## src/rtl/hp_burst_sequencer.sv

```systemverilog
// Issues BURST_BYTES-sized AXI4 INCR bursts across [start_addr, end_addr) in write or read mode.
// Optional macro HP_SEQ_ERR_STOP_EN: the first non-OKAY response stops further address issue.
module hp_burst_sequencer #(
  parameter int unsigned ADDR_WIDTH      = 48,
  parameter int unsigned DATA_WIDTH      = 128,
  parameter int unsigned BURST_BYTES     = 4096,
  parameter int unsigned MAX_OUTSTANDING = 8
) (
  input  logic                    clk,
  input  logic                    rstn,
  input  logic                    start,
  input  logic                    clear,
  input  logic                    mode,
  input  logic [ADDR_WIDTH-1:0]   start_addr,
  input  logic [ADDR_WIDTH-1:0]   end_addr,
  output logic [1:0]              state,
  output logic                    err,
  input  logic [DATA_WIDTH-1:0]   wdata_i,
  input  logic                    wvalid_i,
  output logic                    wready_o,
  output logic [DATA_WIDTH-1:0]   rbeat_data_o,
  output logic                    rbeat_valid_o,
  output logic [ADDR_WIDTH-1:0]   hp_awaddr,
  output logic [7:0]              hp_awlen,
  output logic [2:0]              hp_awsize,
  output logic [1:0]              hp_awburst,
  output logic                    hp_awvalid,
  input  logic                    hp_awready,
  output logic [DATA_WIDTH-1:0]   hp_wdata,
  output logic [DATA_WIDTH/8-1:0] hp_wstrb,
  output logic                    hp_wlast,
  output logic                    hp_wvalid,
  input  logic                    hp_wready,
  input  logic [1:0]              hp_bresp,
  input  logic                    hp_bvalid,
  output logic                    hp_bready,
  output logic [ADDR_WIDTH-1:0]   hp_araddr,
  output logic [7:0]              hp_arlen,
  output logic [2:0]              hp_arsize,
  output logic [1:0]              hp_arburst,
  output logic                    hp_arvalid,
  input  logic                    hp_arready,
  input  logic [DATA_WIDTH-1:0]   hp_rdata,
  input  logic [1:0]              hp_rresp,
  input  logic                    hp_rlast,
  input  logic                    hp_rvalid,
  output logic                    hp_rready
);

  localparam int unsigned BeatBytes = DATA_WIDTH / 8;
  localparam int unsigned Beats     = BURST_BYTES / BeatBytes;
  localparam int unsigned BeatW     = (Beats > 1) ? $clog2(Beats) : 1;
  localparam int unsigned CntW      = $clog2(MAX_OUTSTANDING + 1);
  localparam logic [ADDR_WIDTH-1:0] Step    = ADDR_WIDTH'(BURST_BYTES);
  localparam logic [ADDR_WIDTH-1:0] OffMask = ADDR_WIDTH'(BURST_BYTES - 1);

  typedef enum logic [1:0] {StIdle, StRun, StDrain, StDone} st_e;

  st_e                   st_q;
  logic                  mode_q, err_q, aw_valid_q, ar_valid_q, rbeat_valid_q;
  logic [ADDR_WIDTH-1:0] addr_q, cur_q, end_q;
  logic [CntW-1:0]       out_q, out_nxt, wpend_q, wpend_nxt;
  logic [BeatW-1:0]      wbeat_q;
  logic [DATA_WIDTH-1:0] rbeat_data_q;

  logic [ADDR_WIDTH-1:0] start_al, end_al;
  logic aw_hs, ar_hs, a_hs, b_done, r_hs, r_done, a_done, w_hs, w_done;
  logic err_evt, stop, a_free, can_load, active;

  assign start_al = start_addr & ~OffMask;
  assign end_al   = end_addr & ~OffMask;
  assign active   = (st_q == StRun) || (st_q == StDrain);

  assign aw_hs   = aw_valid_q & hp_awready;
  assign ar_hs   = ar_valid_q & hp_arready;
  assign a_hs    = aw_hs | ar_hs;
  assign b_done  = hp_bvalid & hp_bready & ~mode_q;
  assign r_hs    = hp_rvalid & hp_rready;
  assign r_done  = r_hs & hp_rlast & mode_q;
  assign a_done  = b_done | r_done;
  assign w_hs    = hp_wvalid & hp_wready;
  assign w_done  = w_hs & hp_wlast;
  assign err_evt = (b_done && (hp_bresp != 2'b00)) || (r_hs && mode_q && (hp_rresp != 2'b00));

`ifdef HP_SEQ_ERR_STOP_EN
  assign stop = err_q | err_evt;
`else
  assign stop = 1'b0;
`endif

  // A new address may be loaded once the address slot frees and credit remains after this cycle.
  assign a_free   = ~(aw_valid_q | ar_valid_q) | a_hs;
  assign can_load = a_free && (cur_q < end_q) && !stop && (out_nxt < CntW'(MAX_OUTSTANDING));

  always_comb begin
    out_nxt = out_q;
    if (a_hs && !a_done) out_nxt = out_q + 1'b1;
    else if (!a_hs && a_done) out_nxt = out_q - 1'b1;
    wpend_nxt = wpend_q;
    if (aw_hs && !w_done) wpend_nxt = wpend_q + 1'b1;
    else if (!aw_hs && w_done) wpend_nxt = wpend_q - 1'b1;
  end

  always_ff @(posedge clk or negedge rstn) begin
    if (!rstn) begin
      st_q          <= StIdle;
      mode_q        <= 1'b0;
      err_q         <= 1'b0;
      aw_valid_q    <= 1'b0;
      ar_valid_q    <= 1'b0;
      addr_q        <= '0;
      cur_q         <= '0;
      end_q         <= '0;
      out_q         <= '0;
      wpend_q       <= '0;
      wbeat_q       <= '0;
      rbeat_valid_q <= 1'b0;
      rbeat_data_q  <= '0;
    end else begin
      out_q         <= out_nxt;
      wpend_q       <= wpend_nxt;
      rbeat_valid_q <= r_hs;
      if (r_hs) rbeat_data_q <= hp_rdata;
      if (w_hs) wbeat_q <= hp_wlast ? '0 : wbeat_q + 1'b1;
      if (err_evt) err_q <= 1'b1;
      if (a_hs) begin
        aw_valid_q <= 1'b0;
        ar_valid_q <= 1'b0;
      end
      case (st_q)
        StIdle, StDone: begin
          if (start) begin
            st_q    <= StRun;
            mode_q  <= mode;
            end_q   <= end_al;
            err_q   <= 1'b0;
            out_q   <= '0;
            wpend_q <= '0;
            wbeat_q <= '0;
            addr_q  <= start_al;
            if (start_al < end_al) begin
              aw_valid_q <= ~mode;
              ar_valid_q <= mode;
              cur_q      <= start_al + Step;
            end else begin
              cur_q <= start_al;
            end
          end else if (clear && (st_q == StDone)) begin
            st_q <= StIdle;
          end
        end
        StRun: begin
          if (can_load) begin
            addr_q     <= cur_q;
            aw_valid_q <= ~mode_q;
            ar_valid_q <= mode_q;
            cur_q      <= cur_q + Step;
          end else if (a_free && ((cur_q >= end_q) || stop)) begin
            st_q <= StDrain;
          end
        end
        StDrain: begin
          if ((out_nxt == '0) && (wpend_nxt == '0)) st_q <= StDone;
        end
        default: st_q <= StIdle;
      endcase
    end
  end

  always_comb begin
    case (st_q)
      StRun, StDrain: state = 2'd1;
      StDone:         state = 2'd2;
      default:        state = 2'd0;
    endcase
  end

  assign err           = err_q;
  assign hp_awaddr     = addr_q;
  assign hp_araddr     = addr_q;
  assign hp_awvalid    = aw_valid_q;
  assign hp_arvalid    = ar_valid_q;
  assign hp_awlen      = 8'(Beats - 1);
  assign hp_arlen      = 8'(Beats - 1);
  assign hp_awsize     = 3'($clog2(BeatBytes));
  assign hp_arsize     = 3'($clog2(BeatBytes));
  assign hp_awburst    = 2'b01;
  assign hp_arburst    = 2'b01;
  assign hp_wdata      = wdata_i;
  assign hp_wstrb      = '1;
  assign hp_wvalid     = wvalid_i & (wpend_q != '0);
  assign wready_o      = hp_wready & (wpend_q != '0);
  assign hp_wlast      = (wpend_q != '0) && (wbeat_q == BeatW'(Beats - 1));
  assign hp_bready     = active;
  assign hp_rready     = active;
  assign rbeat_valid_o = rbeat_valid_q;
  assign rbeat_data_o  = rbeat_data_q;

endmodule
```

## config.mk

```make
export PLATFORM = asap7
export DESIGN_NAME = hp_burst_sequencer
export DESIGN_NICKNAME = d
export VERILOG_FILES = /design/src/rtl/hp_burst_sequencer.sv
export SDC_FILE = /design/constraint.sdc
export NUM_CORES = 1
export LEC_CHECK = 0
export BUFFER_PORTS_ARGS = -buffer_cell BUFx2_ASAP7_75t_R
export CAP_MARGIN = 20
export CORE_AREA = 1 1 25.2 25.4
export CORNER = TC
export CTS_BUF_LIST = BUFx4_ASAP7_75t_R BUFx8_ASAP7_75t_R
export DETAILED_ROUTE_END_ITERATION = 6
export DIE_AREA = 0 0 26.2 26.4
export GPL_ROUTABILITY_DRIVEN = 0
export PLACE_DENSITY = 0.71
export SLEW_MARGIN = 20
export SYNTH_ARGS = -nofsm -noshare
export SYNTH_HDL_FRONTEND = slang
export SYNTH_SLANG_ARGS = --single-unit
```

## constraint.sdc

```tcl
# times in ps, capacitances in fF
create_clock -name clk -period 635 [get_ports clk]
set_input_delay 0 -clock clk [delete_from_list [all_inputs] [get_ports clk]]
set_output_delay 0 -clock clk [all_outputs]
set_load 1 [all_outputs]
```

# == Word-level counts from Yosys, hierarchy flattened ==
# Cells that the tools add are included.
# totals
mem_count,0
wordCells,122
out_inout_bits,405
input_bits,368
latchBits,0
romBits,0
mem_bits_rw,0
register_bits,283
# op_classes
bitwise,18
n_mul,0
n_shift,0
magnitude_cmp,4
n_reduce_logical,31
n_mux,39
addsub,7
eq_ne,10
div_mod_pow,0
# ops
operator,n
$mux W48,5
$pmux W48 S2,2
$add A48 B13 Y48 const B,2
$lt A48 B48 Y1,2
$ge A48 B48 Y1,1
$mux W4,8
$mux W8,4
$logic_and A1 B1 Y1,13
$and A1 B1 Y1,11
$mux W1,11
$mux W2,5
$add A4 B1 Y4 const B,2
$add A8 B1 Y8 const B,1
$eq A8 B8 Y1 const B,1
$logic_not A4 Y1,2
$sub A4 B1 Y4 const B,2
$ne A2 B2 Y1 const B,3
$pmux W2 S3,1
$reduce_bool A2 Y1,3
$eq A2 B2 Y1 const B,2
$logic_not A1 Y1,4
$lt A4 B4 Y1 const B,1
$ne A2 B1 Y1 const B,2
$or A1 B1 Y1,4
other kinds (12),17

# == Longest topological paths before layout ==
# Gate-level depths: netlist of run 1.
# depth
depth_word,13
ltp_mapped,12
mapped_depth_nobuf,9

# == Worst setup path before layout of run 1 ==
# No wires, ideal clock.
# synth_timing
kind,reg-to-reg
from,register cur_q[14]
to,register cur_q[45]
setup_time_ps,8.7
path_stages_with_launch,10
t_arrival_ps,472.9
path_slack_ps,153.4
required_ps,626.3
synth_period_minus_slack_ps,481.6
n_path_buf,0
path_cell_list,DFFASRHQNx1 > OR3x1 > OR5x1 > OR2x2 > OR4x1 > OR5x1 > OR5x1 > OR2x2 > OA31x2 > OA222x2
# synth_between
elab_chain_cells,5
word_cells_on_any_way,8
# synth_rtl
item,line_no,text
start: declaration,61,"logic [ADDR_WIDTH-1:0] addr_q, cur_q, end_q;"
start signal: assignment,144,cur_q <= start_al + Step;
start signal: assignment,146,cur_q <= start_al;
start signal: assignment,157,cur_q <= cur_q + Step;
$lt A48 B48 Y1,93,assign can_load = a_free && (cur_q < end_q) && !stop && (out_nxt < CntW'(MAX_OUTSTANDING));
$logic_and A1 B1 Y1 (2 in series),93,
$ne A2 B2 Y1 (no source line),n/a,
$reduce_and A3 Y1 (no source line),n/a,
# Several ways; a longest one is shown, not always the timed one. The select of a mux whose other input is x is not followed.
# A chain may end at the register's enable or synchronous reset.

# == Worst setup path in the final report of run 1 ==
# layout_timing
from,register cur_q[12]
to,register cur_q[47]
# Same word-level chain as after synthesis.

==> reports/results.tsv, run 1 <==
metric	value	unit
grt_use_m4	5.43	%
cp_data_arrival_time	606	ps
syn_avg_cell_area	0.127	um2
cp-end-kind	register	
p_sw_share	39.9	%
seq_area	98.2	um2
cts_max_path_buffers	3	
ant_nets	0	
grt_pass1_vias	20468	
clkPwrFrac	12.9	%
clock-root-buffer	BUFx8	
grt-busiest-layer	M2	
vias	23537	
drt-initial-drc-count	625	
crit_path_start_kind	register	
multi_input_area	108	um2
hold_viol_final	0	
ys.flop_type	DFFASRHQNx1	
drc	0	
p_comb_share	56.7	%
synth_cell_types	37	
outcome	completed	
die_area	692	um2
drive_gt1_share	48.0	%
grt_max_degree	105	
diodes	0	
fillers	2496	
cap_violations	0	
path_max_fanout	7	
setup_tns	0	ps
max-slew-margin-rel	31.9	%
cell_internal_pwr	2.12	mW
worst_pin_slew	218	ps
max_freq	1850	MHz
insertion_delay	84	ps
setup_viol	0	
num-nets-final	3499	
clock_skew	5.68	ps
firstDrtPassIters	6	
slowest_delay	81	ps
die_h	26.4	um
drv_slew	0	
power_leakage	235	nW
routed_wl	8230	um
hpwlAfterDp	4960	um
critPathRequiredTime	701	ps
hp-class	in2out	
cp_cell_sequence	OR3x1, OR5x1, OR2x2, OR4x1, OR5x1, OR5x1, OA21x2, OAI21x1, OA21x2, BUFx2	
ys_ff_latch	259	
gr-total-overflow	0	
wl_per_cell	2.47	um
initial_utilization	41.3	%
crit_path_top_delay_cell	DFFASRHQNx1	
grt.total_usage	12.2	%
switching_power	1.41	mW
dp_cells	2524	
coreArea	587	um2
cts_hold_buffers	521	
grtUsagem3	24.4	%
postCtsSetupBuffers	0	
final_core_util	57.3	%
irDropWorstVdd	0.00395	V
viasPerCell	7.05	
seq_power_share	30.5	%
netlist_instances	1903	
async_reset_ff_share	100	%
port_buffers	426	
layoutNonFillerInstCount	3337	
grt_pass1_wl	10900	um
cts_made_buffers	35	
cts_tree	done	
cpMostUsedCell	OR5x1	
path_delay_family	simple AND/OR/NAND/NOR gates	
path_buf_inv	1	
rows	90	
power-per-cell-area	10500	nW/um2
rsz0062_at_grt	no	
fin_crit	540	ps
syn_area	242	um2
yosysSeqAreaShare	40.5	%
cts.htree.levels	2	
finalCritPeriodShare	85.1	%
clock_sinks	259	
die_w	26.2	um
grtUsagem2	25.8	%
yosysWarningCount	1	
io_pins	773	
crit_type	reg2reg	
area_growth	38.6	%
clkTransAtPathRegs	15	ps
## cells in the final DEF, fill, tap and decap left out, types with 30 or more instances in the layout
master / instances
BUFx8: 46
OR3x1: 42
OA211x2: 57
AND4x1: 38
TIELOx1: 30
AND2x2: 41
AO21x1: 243
AOI21x1: 48
TIEHIx1: 295
NAND2x1: 42
INVx1: 288
AND3x1: 53
BUFx2: 1173
OA21x2: 41
NOR2x1: 176
XNOR2x2: 76
DFFASRHQNx1: 259
## synth_stat cells (5+ instances only)
| master | instances | area, um2 |
|---|---|---|
| AO21x1 | 243 | 21.3 |
| OR2x2 | 18 | 1.57 |
| AOI22x1 | 16 | 2.33 |
| OA211x2 | 57 | 6.65 |
| AOI21x1 | 48 | 5.60 |
| NOR2x1 | 176 | 15.4 |
| NAND2x1 | 42 | 3.67 |
| BUFx2 | 325 | 23.7 |
| AO22x1 | 15 | 1.97 |
| AND5x1 | 7 | 0.816 |
| OA21x2 | 41 | 4.18 |
| INVx1 | 288 | 12.6 |
| AND4x1 | 38 | 3.88 |
| OR4x1 | 18 | 1.84 |
| AND3x1 | 53 | 4.64 |
| XNOR2x2 | 76 | 12.2 |
| OR3x1 | 42 | 3.67 |
| AO32x1 | 13 | 1.52 |
| OA22x2 | 6 | 0.875 |
| OR5x1 | 12 | 1.40 |
| DFFASRHQNx1 | 259 | 98.2 |
| AO221x1 | 14 | 2.04 |
| OAI21x1 | 14 | 1.63 |
| AOI221x1 | 6 | 1.22 |
| AOI211x1 | 5 | 0.875 |
| AND2x2 | 41 | 3.59 |
## power by group through the flow
stage | clock network [mW] | registers [mW] | logic, mW
3_5_place_dp | 0 | 1.07 | 1.63
6_report | 0.453 | 1.07 | 2.00
5_1_grt | 0.474 | 1.09 | 2.07
2_1_floorplan | 0 | 1.02 | 1.33
3_3_place_gp | 0 | 1.06 | 1.62
4_1_cts | 0.453 | 1.06 | 1.90
## state kept, by name, indices dropped and copies added (netlist names), 2 cells and up
signal	flops
rbeat_data_o	128
wbeat_q	8
out_q	4
cur_q	36
hp_araddr	36
wpend_q	4
end_q	36
st_q	2
## routing by layer
metal	share of wire [%]	vias up	wire, um
M7	0	-	0
M6	1.0	0	82
M5	5.8	118	479
M4	18	547	1460
M3	47	2449	3870
M2	29	12219	2350
M1	-	8204	-
## cells by family (layout without fill, tap and decap cells)
| family | after synthesis | in the layout | share of synthesized area (%) |
|---|---|---|---|
| flops | 259 | 259 | 40.5 |
| simple gates | 452 | 452 | 17.0 |
| fa+ha+maj | 3 | 3 | 0.162 |
| xor+xnor | 80 | 80 | 5.29 |
| compound gates | 494 | 494 | 22.0 |
| buf+inv | 613 | 1544 | 15.0 |
| other cells | 2 | 325 | 0.0361 |
## layout make-up
class | count | area share [%]
multi-input cells | 1029 | 32.1
flip-flops and latches | 259 | 29.2
repair buffers | 1193 | 26.3
tie cells | 325 | 4.23
inverters | 288 | 3.75
clock buffers | 52 | 2.53
well taps | 180 | 1.56
clock inverters | 11 | 0.291
## worst paths after layout
check | start | end | slack (ps) | cells past startpoint
max in group asynchronous | rstn | rbeat_data_o[28]$_DFFE_PN0P_ | 519 | 7
max | cur_q[12]$_DFFE_PN0P_ | cur_q[47]$_DFFE_PN0P_ | 95 | 10
min in group asynchronous | rstn | rbeat_data_o[11]$_DFFE_PN0P_ | 7 | 6
min reg2reg | wbeat_q[7]$_DFF_PN0_ | wbeat_q[7]$_DFF_PN0_ | 57 | 1
min | wdata_i[101] | hp_wdata[101] | 0.02 | 0
max reg2reg | cur_q[12]$_DFFE_PN0P_ | cur_q[47]$_DFFE_PN0P_ | 95 | 10
## stage by stage
stage	power, mW	area, um2	hold WS [ps]	worst slack [ps]
floorplan	2.35	257	-21.2	153
global placement	2.68	271	0.0207	119
global route	3.63	336	0.0240	89.9
finish	3.53	336	0.0207	94.8
CTS	3.41	319	-35.9	104
detailed placement	2.70	271	0.0207	116
Note: power is estimated with default switching activity, not from simulation.
==> run 2, diff against run 1 <==
ABC_AREA = 1   (was unset)
CORE_AREA = 1 1 25.8 26   (was 1 1 25.2 25.4)
DIE_AREA = 0 0 26.8 27   (was 0 0 26.2 26.4)
PLACE_DENSITY = 0.72   (was 0.71)
SETUP_SLACK_MARGIN = 40.0   (was unset)
==> reports/results.tsv, run 2 <==
metric	value	unit
outcome	completed	
syn_area	269	um2
port_buffers	426	
synth_cell_types	35	
setup_viol	0	
synth_top_cell_by_area	DFFASRHQNx1	
die_w	26.8	um
hpwlAfterDp	5440	um
cts.htree.levels	2	
yosysMostFrequentCell	INVx1	
cp_cell_sequence	NOR2x1, AO21x1, INVx1, NAND3x1, NAND2x1, NAND3x1, NAND2x2, AOI21x1, BUFx24, OA21x2	
final_core_util	59.2	%
cp-end-kind	register	
cpMostUsedCell	NAND3x1	
rows	92	
drv_slew	0	
num-nets-final	3858	
ys.flop_type	DFFASRHQNx1	
wl_per_cell	2.35	um
yosysSeqAreaShare	36.5	%
path_max_fanout	67	
gr-total-overflow	0	
syn_avg_cell_area	0.120	um2
coreArea	614	um2
max-slew-margin-rel	23.8	%
cap_violations	0	
hp-class	in2out	
drc	0	
synth_common_cells	INVx1, NOR2x1, BUFx2	
power_leakage	253	nW
irDropWorstVdd	0.00386	V
synth_top_area_share	36.5	%
ys_ff_latch	259	
rsz0062_at_grt	no	
cp_data_arrival_time	562	ps
vias	24998	
cts_made_buffers	35	
cts_tree	done	
power-per-cell-area	10200	nW/um2
initial_utilization	43.8	%
clock-root-buffer	BUFx8	
drive_gt1_share	42.8	%
grt_pass1_vias	22077	
power	3.70	mW
largest_register_ffs	128	
worst_pin_slew	244	ps
hold_viol_final	0	
firstDrtPassIters	4	
max_freq	2000	MHz
setup_tns	0	ps
postCtsSetupBuffers	0	
slowest_delay	74	ps
die_area	724	um2
viasPerCell	6.76	
ant_nets	0	
ys_top_cells_by_area	DFFASRHQNx1, NOR2x1, AO21x1, BUFx2, NAND2x1	
yosysWarningCount	1	
grt.total_usage	12.9	%
path_delay_family	simple AND/OR/NAND/NOR gates	
netlist_instances	2242	
layoutNonFillerInstCount	3699	
layout_common_cells	BUFx2, INVx1, NOR2x1	
grt_max_degree	115	
drt-initial-drc-count	557	
layout_commonest_cell	BUFx2	
crit_path_top_delay_cell	DFFASRHQNx1	
grt_pass1_wl	12000	um
clkTransAtPathRegs	13	ps
diodes	0	
finalCritPeriodShare	78.6	%
cts_hold_buffers	587	
cts_max_path_buffers	3	
path_buf_inv	2	
clock_sinks	259	
dp_cells	2870	
whs	0.0207	ps
fin_crit	499	ps
io_pins	773	
crit_type	reg2reg	
die_h	27	um
area_growth	35.3	%
clock_skew	5.81	ps
critPathRequiredTime	698	ps
crit_path_start_kind	register	
async_reset_ff_share	100	%
routed_wl	8680	um
insertion_delay	84	ps
## run 2: cell types whose count changed after synthesis, moves of 39 or more
cell / change
INVx1: +56
NAND2x1: +134
NOR2x1: +158
OA211x2: -55
OAI21x1: +57
XNOR2x2: -39
XOR2x2: +49
## run 2: logic make-up (layout without fill, tap and decap cells)
group                    count (synthesis)  in the layout  share of synthesized area [%]
buffers and inverters                  668           1618                           14.6
adder cells (fa/ha/maj)                 20             20                          0.976
flip-flops                             259            259                           36.5
XOR/XNOR                                90             90                           5.37
AO/OA/AOI/OAI                          495            495                           18.4
AND/OR/NAND/NOR                        708            708                           24.1
other                                    2            325                         0.0325
## run 2: power by group
| group | total, mW | internal [mW] | switching, mW |
|---|---|---|---|
| logic | 2.20 | 1.08 | 1.12 |
| registers | 1.05 | 0.819 | 0.230 |
| clock network | 0.457 | 0.268 | 0.189 |
## run 2: layer usage
layer  GRT usage, %  routed length, um
M2             27.6               2660
M3             25.5               4010
M4             5.61               1450
M5             3.79                454
M6             1.19                 90
M7           0.0925                  6
## run 2: stage by stage
step                      worst slack [ps]  instance area, um2
after floorplan                        236                 283
after detailed placement               164                 298
final                                  136                 364
after global placement                 173                 298
after global routing                   118                 364
after CTS                              160                 350
## run 2: worst paths after layout
kind                                                 from                       endpoint  slack, ps  cells after the start
max in group asynchronous                            rstn          cur_q[25]$_DFFE_PN0P_        547                      6
worst max-delay path                 hp_awvalid$_DFF_PN0_      hp_araddr[29]$_DFFE_PN0P_        136                     10
min in group asynchronous                            rstn  rbeat_data_o[115]$_DFFE_PN0P_         13                      6
worst min-delay path                           wdata_i[2]                    hp_wdata[2]       0.02                      0
worst max register to register       hp_awvalid$_DFF_PN0_      hp_araddr[29]$_DFFE_PN0P_        136                     10
worst min register to register  hp_araddr[12]$_DFFE_PN0P_      hp_araddr[12]$_DFFE_PN0P_         58                      1
## run 2: area by class of cell
type | count | area [um2]
Clock buffer | 53 | 8.76
Timing Repair Buffer | 1211 | 90.1
Clock inverter | 9 | 0.612
Multi-Input combinational cell | 1313 | 131
Fill cell | 2742 | 251
Inverter | 345 | 15.1
Tap cell | 184 | 5.37
Tie cell | 325 | 14.2
Sequential cell | 259 | 98.2
==> run 3, diff against run 2 <==
CORE_AREA = 1 1 25.5 25.7   (was 1 1 25.8 26)
DIE_AREA = 0 0 26.5 26.7   (was 0 0 26.8 27)
PLACE_DENSITY = 0.77   (was 0.72)
clock period = 440 ps   (was 635 ps; I/O delays follow)
==> reports/results.tsv, run 3 (synthesis results as in run 2) <==
metric	value	unit
worst-r2r-setup-slack	24	ps
num-nets-final	3921	
clock-root-buffer	BUFx8	
critPathRequiredTime	503	ps
irDropWorstVdd	0.00528	V
worst_pin_slew	196	ps
cts_max_path_buffers	3	
cts_tree	done	
path_max_fanout	24	
hp-class	in2out	
area_growth	38.6	%
layout_common_cells	BUFx2, INVx1, NOR2x1	
gr-total-overflow	0	
largest_register_ffs	128	
cts_made_buffers	34	
seq_area	98.2	um2
drt-initial-drc-count	643	
vias	25608	
routed_wl	8990	um
die_w	26.5	um
port_buffers	426	
cts.htree.levels	2	
setup_viol	0	
die_area	708	um2
fin_crit	416	ps
final_core_util	62.0	%
grt_max_degree	99	
insertion_delay	84	ps
power-per-cell-area	15100	nW/um2
clkTransAtPathRegs	15	ps
clock_skew	5.97	ps
layoutNonFillerInstCount	3753	
hpwlAfterDp	5470	um
wl_per_cell	2.40	um
crit_path_start_kind	register	
drv_slew	0	
hold_viol_final	0	
fillers	2595	
diodes	0	
power	5.62	mW
max-slew-margin-rel	38.6	%
io_pins	773	
rows	91	
grt_pass1_vias	22603	
multi_input_area	133	um2
dp_cells	2899	
viasPerCell	6.82	
grt_pass1_wl	12300	um
cp-end-kind	register	
outcome	completed	
finalCritPeriodShare	94.5	%
clock_sinks	259	
rsz0062_at_grt	yes	
max_freq	2400	MHz
firstDrtPassIters	4	
setup_tns	0	ps
coreArea	601	um2
initial_utilization	44.7	%
cp_data_arrival_time	479	ps
ant_nets	0	
die_h	26.7	um
drive_gt1_share	44.5	%
layout_commonest_cell	BUFx2	
drc	0	
cap_violations	0	
power_leakage	267	nW
hold_depth	0	
dpl_worst_slack	19.7	ps
grt.total_usage	13.5	%
reg2reg_depth	13	
fin_ws	24.1	ps
crit_type	reg2reg	
==> run 3: layer usage <==
| metal | vias to the layer above | wire length (um) | GRT usage (%) |
|---|---|---|---|
| M1 | 9072 | - | - |
| M2 | 13130 | 2570 | 28.4 |
| M3 | 2724 | 4290 | 27.8 |
| M4 | 570 | 1570 | 5.13 |
| M5 | 110 | 464 | 3.70 |
| M6 | 2 | 91 | 1.39 |
| M7 | - | 0 | 0 |
==> run 3: repair_timing <==
action / CTS / global route
hold buffers: 595 / 154
pin swaps: 4 / 21
hold endpoints to repair: 438 / 157
endpoints found under the setup margin: 61 / 74
resized for setup: 12 / 40
setup buffers: 18 / 23
gates cloned: 1 / 6
==> run 3: report_power, final <==
part / switching [mW] / total (mW) / internal (mW)
clock: 0.271 / 0.626 / 0.356
sequential: 0.317 / 1.50 / 1.18
combinational: 1.75 / 3.50 / 1.76
==> run 3: final cells by class <==
type                       count  area share (%)
timing repair buffer        1275            26.4
tap                          182            1.42
clock inverter                 7           0.149
clock buffer                  47            2.15
tie                          325            3.82
multi-input combinational   1313            35.6
sequential                   259            26.4
inverter                     345            4.12
==> run 3: critical path: stages (launching register included) <==
cell	delay [ps]
DFFASRHQNx1	65
BUFx3	27
XOR2x2	29
NAND3x1	20
OAI21x1	20
NAND3x1	27
AND2x2	26
OAI21x1	16
NAND2x2	22
AOI21x1	28
BUFx6f	33
BUFx12f	31
NAND2x1	14
OA21x2	23
==> run 3: worst paths after layout <==
path,start,to
worst max register to register,st_q[0]$_DFFE_PN0P_,hp_araddr[31]$_DFFE_PN0P_
worst min-delay path,wdata_i[25],hp_wdata[25]
max in group asynchronous,rstn,rbeat_data_o[126]$_DFFE_PN0P_
min in group asynchronous,rstn,end_q[31]$_DFFE_PN0P_
worst max-delay path,st_q[0]$_DFFE_PN0P_,hp_araddr[31]$_DFFE_PN0P_
worst min register to register,hp_araddr[12]$_DFFE_PN0P_,hp_araddr[12]$_DFFE_PN0P_
==> run 3: stage by stage <==
stage | instance area [um2] | hold slack (ps)
final | 373 | 0.0205
after global routing | 373 | 0.0231
after CTS | 355 | -16.2
after detailed placement | 301 | 0.0207
after global placement | 301 | 0.0207
after floorplan | 283 | -21.2
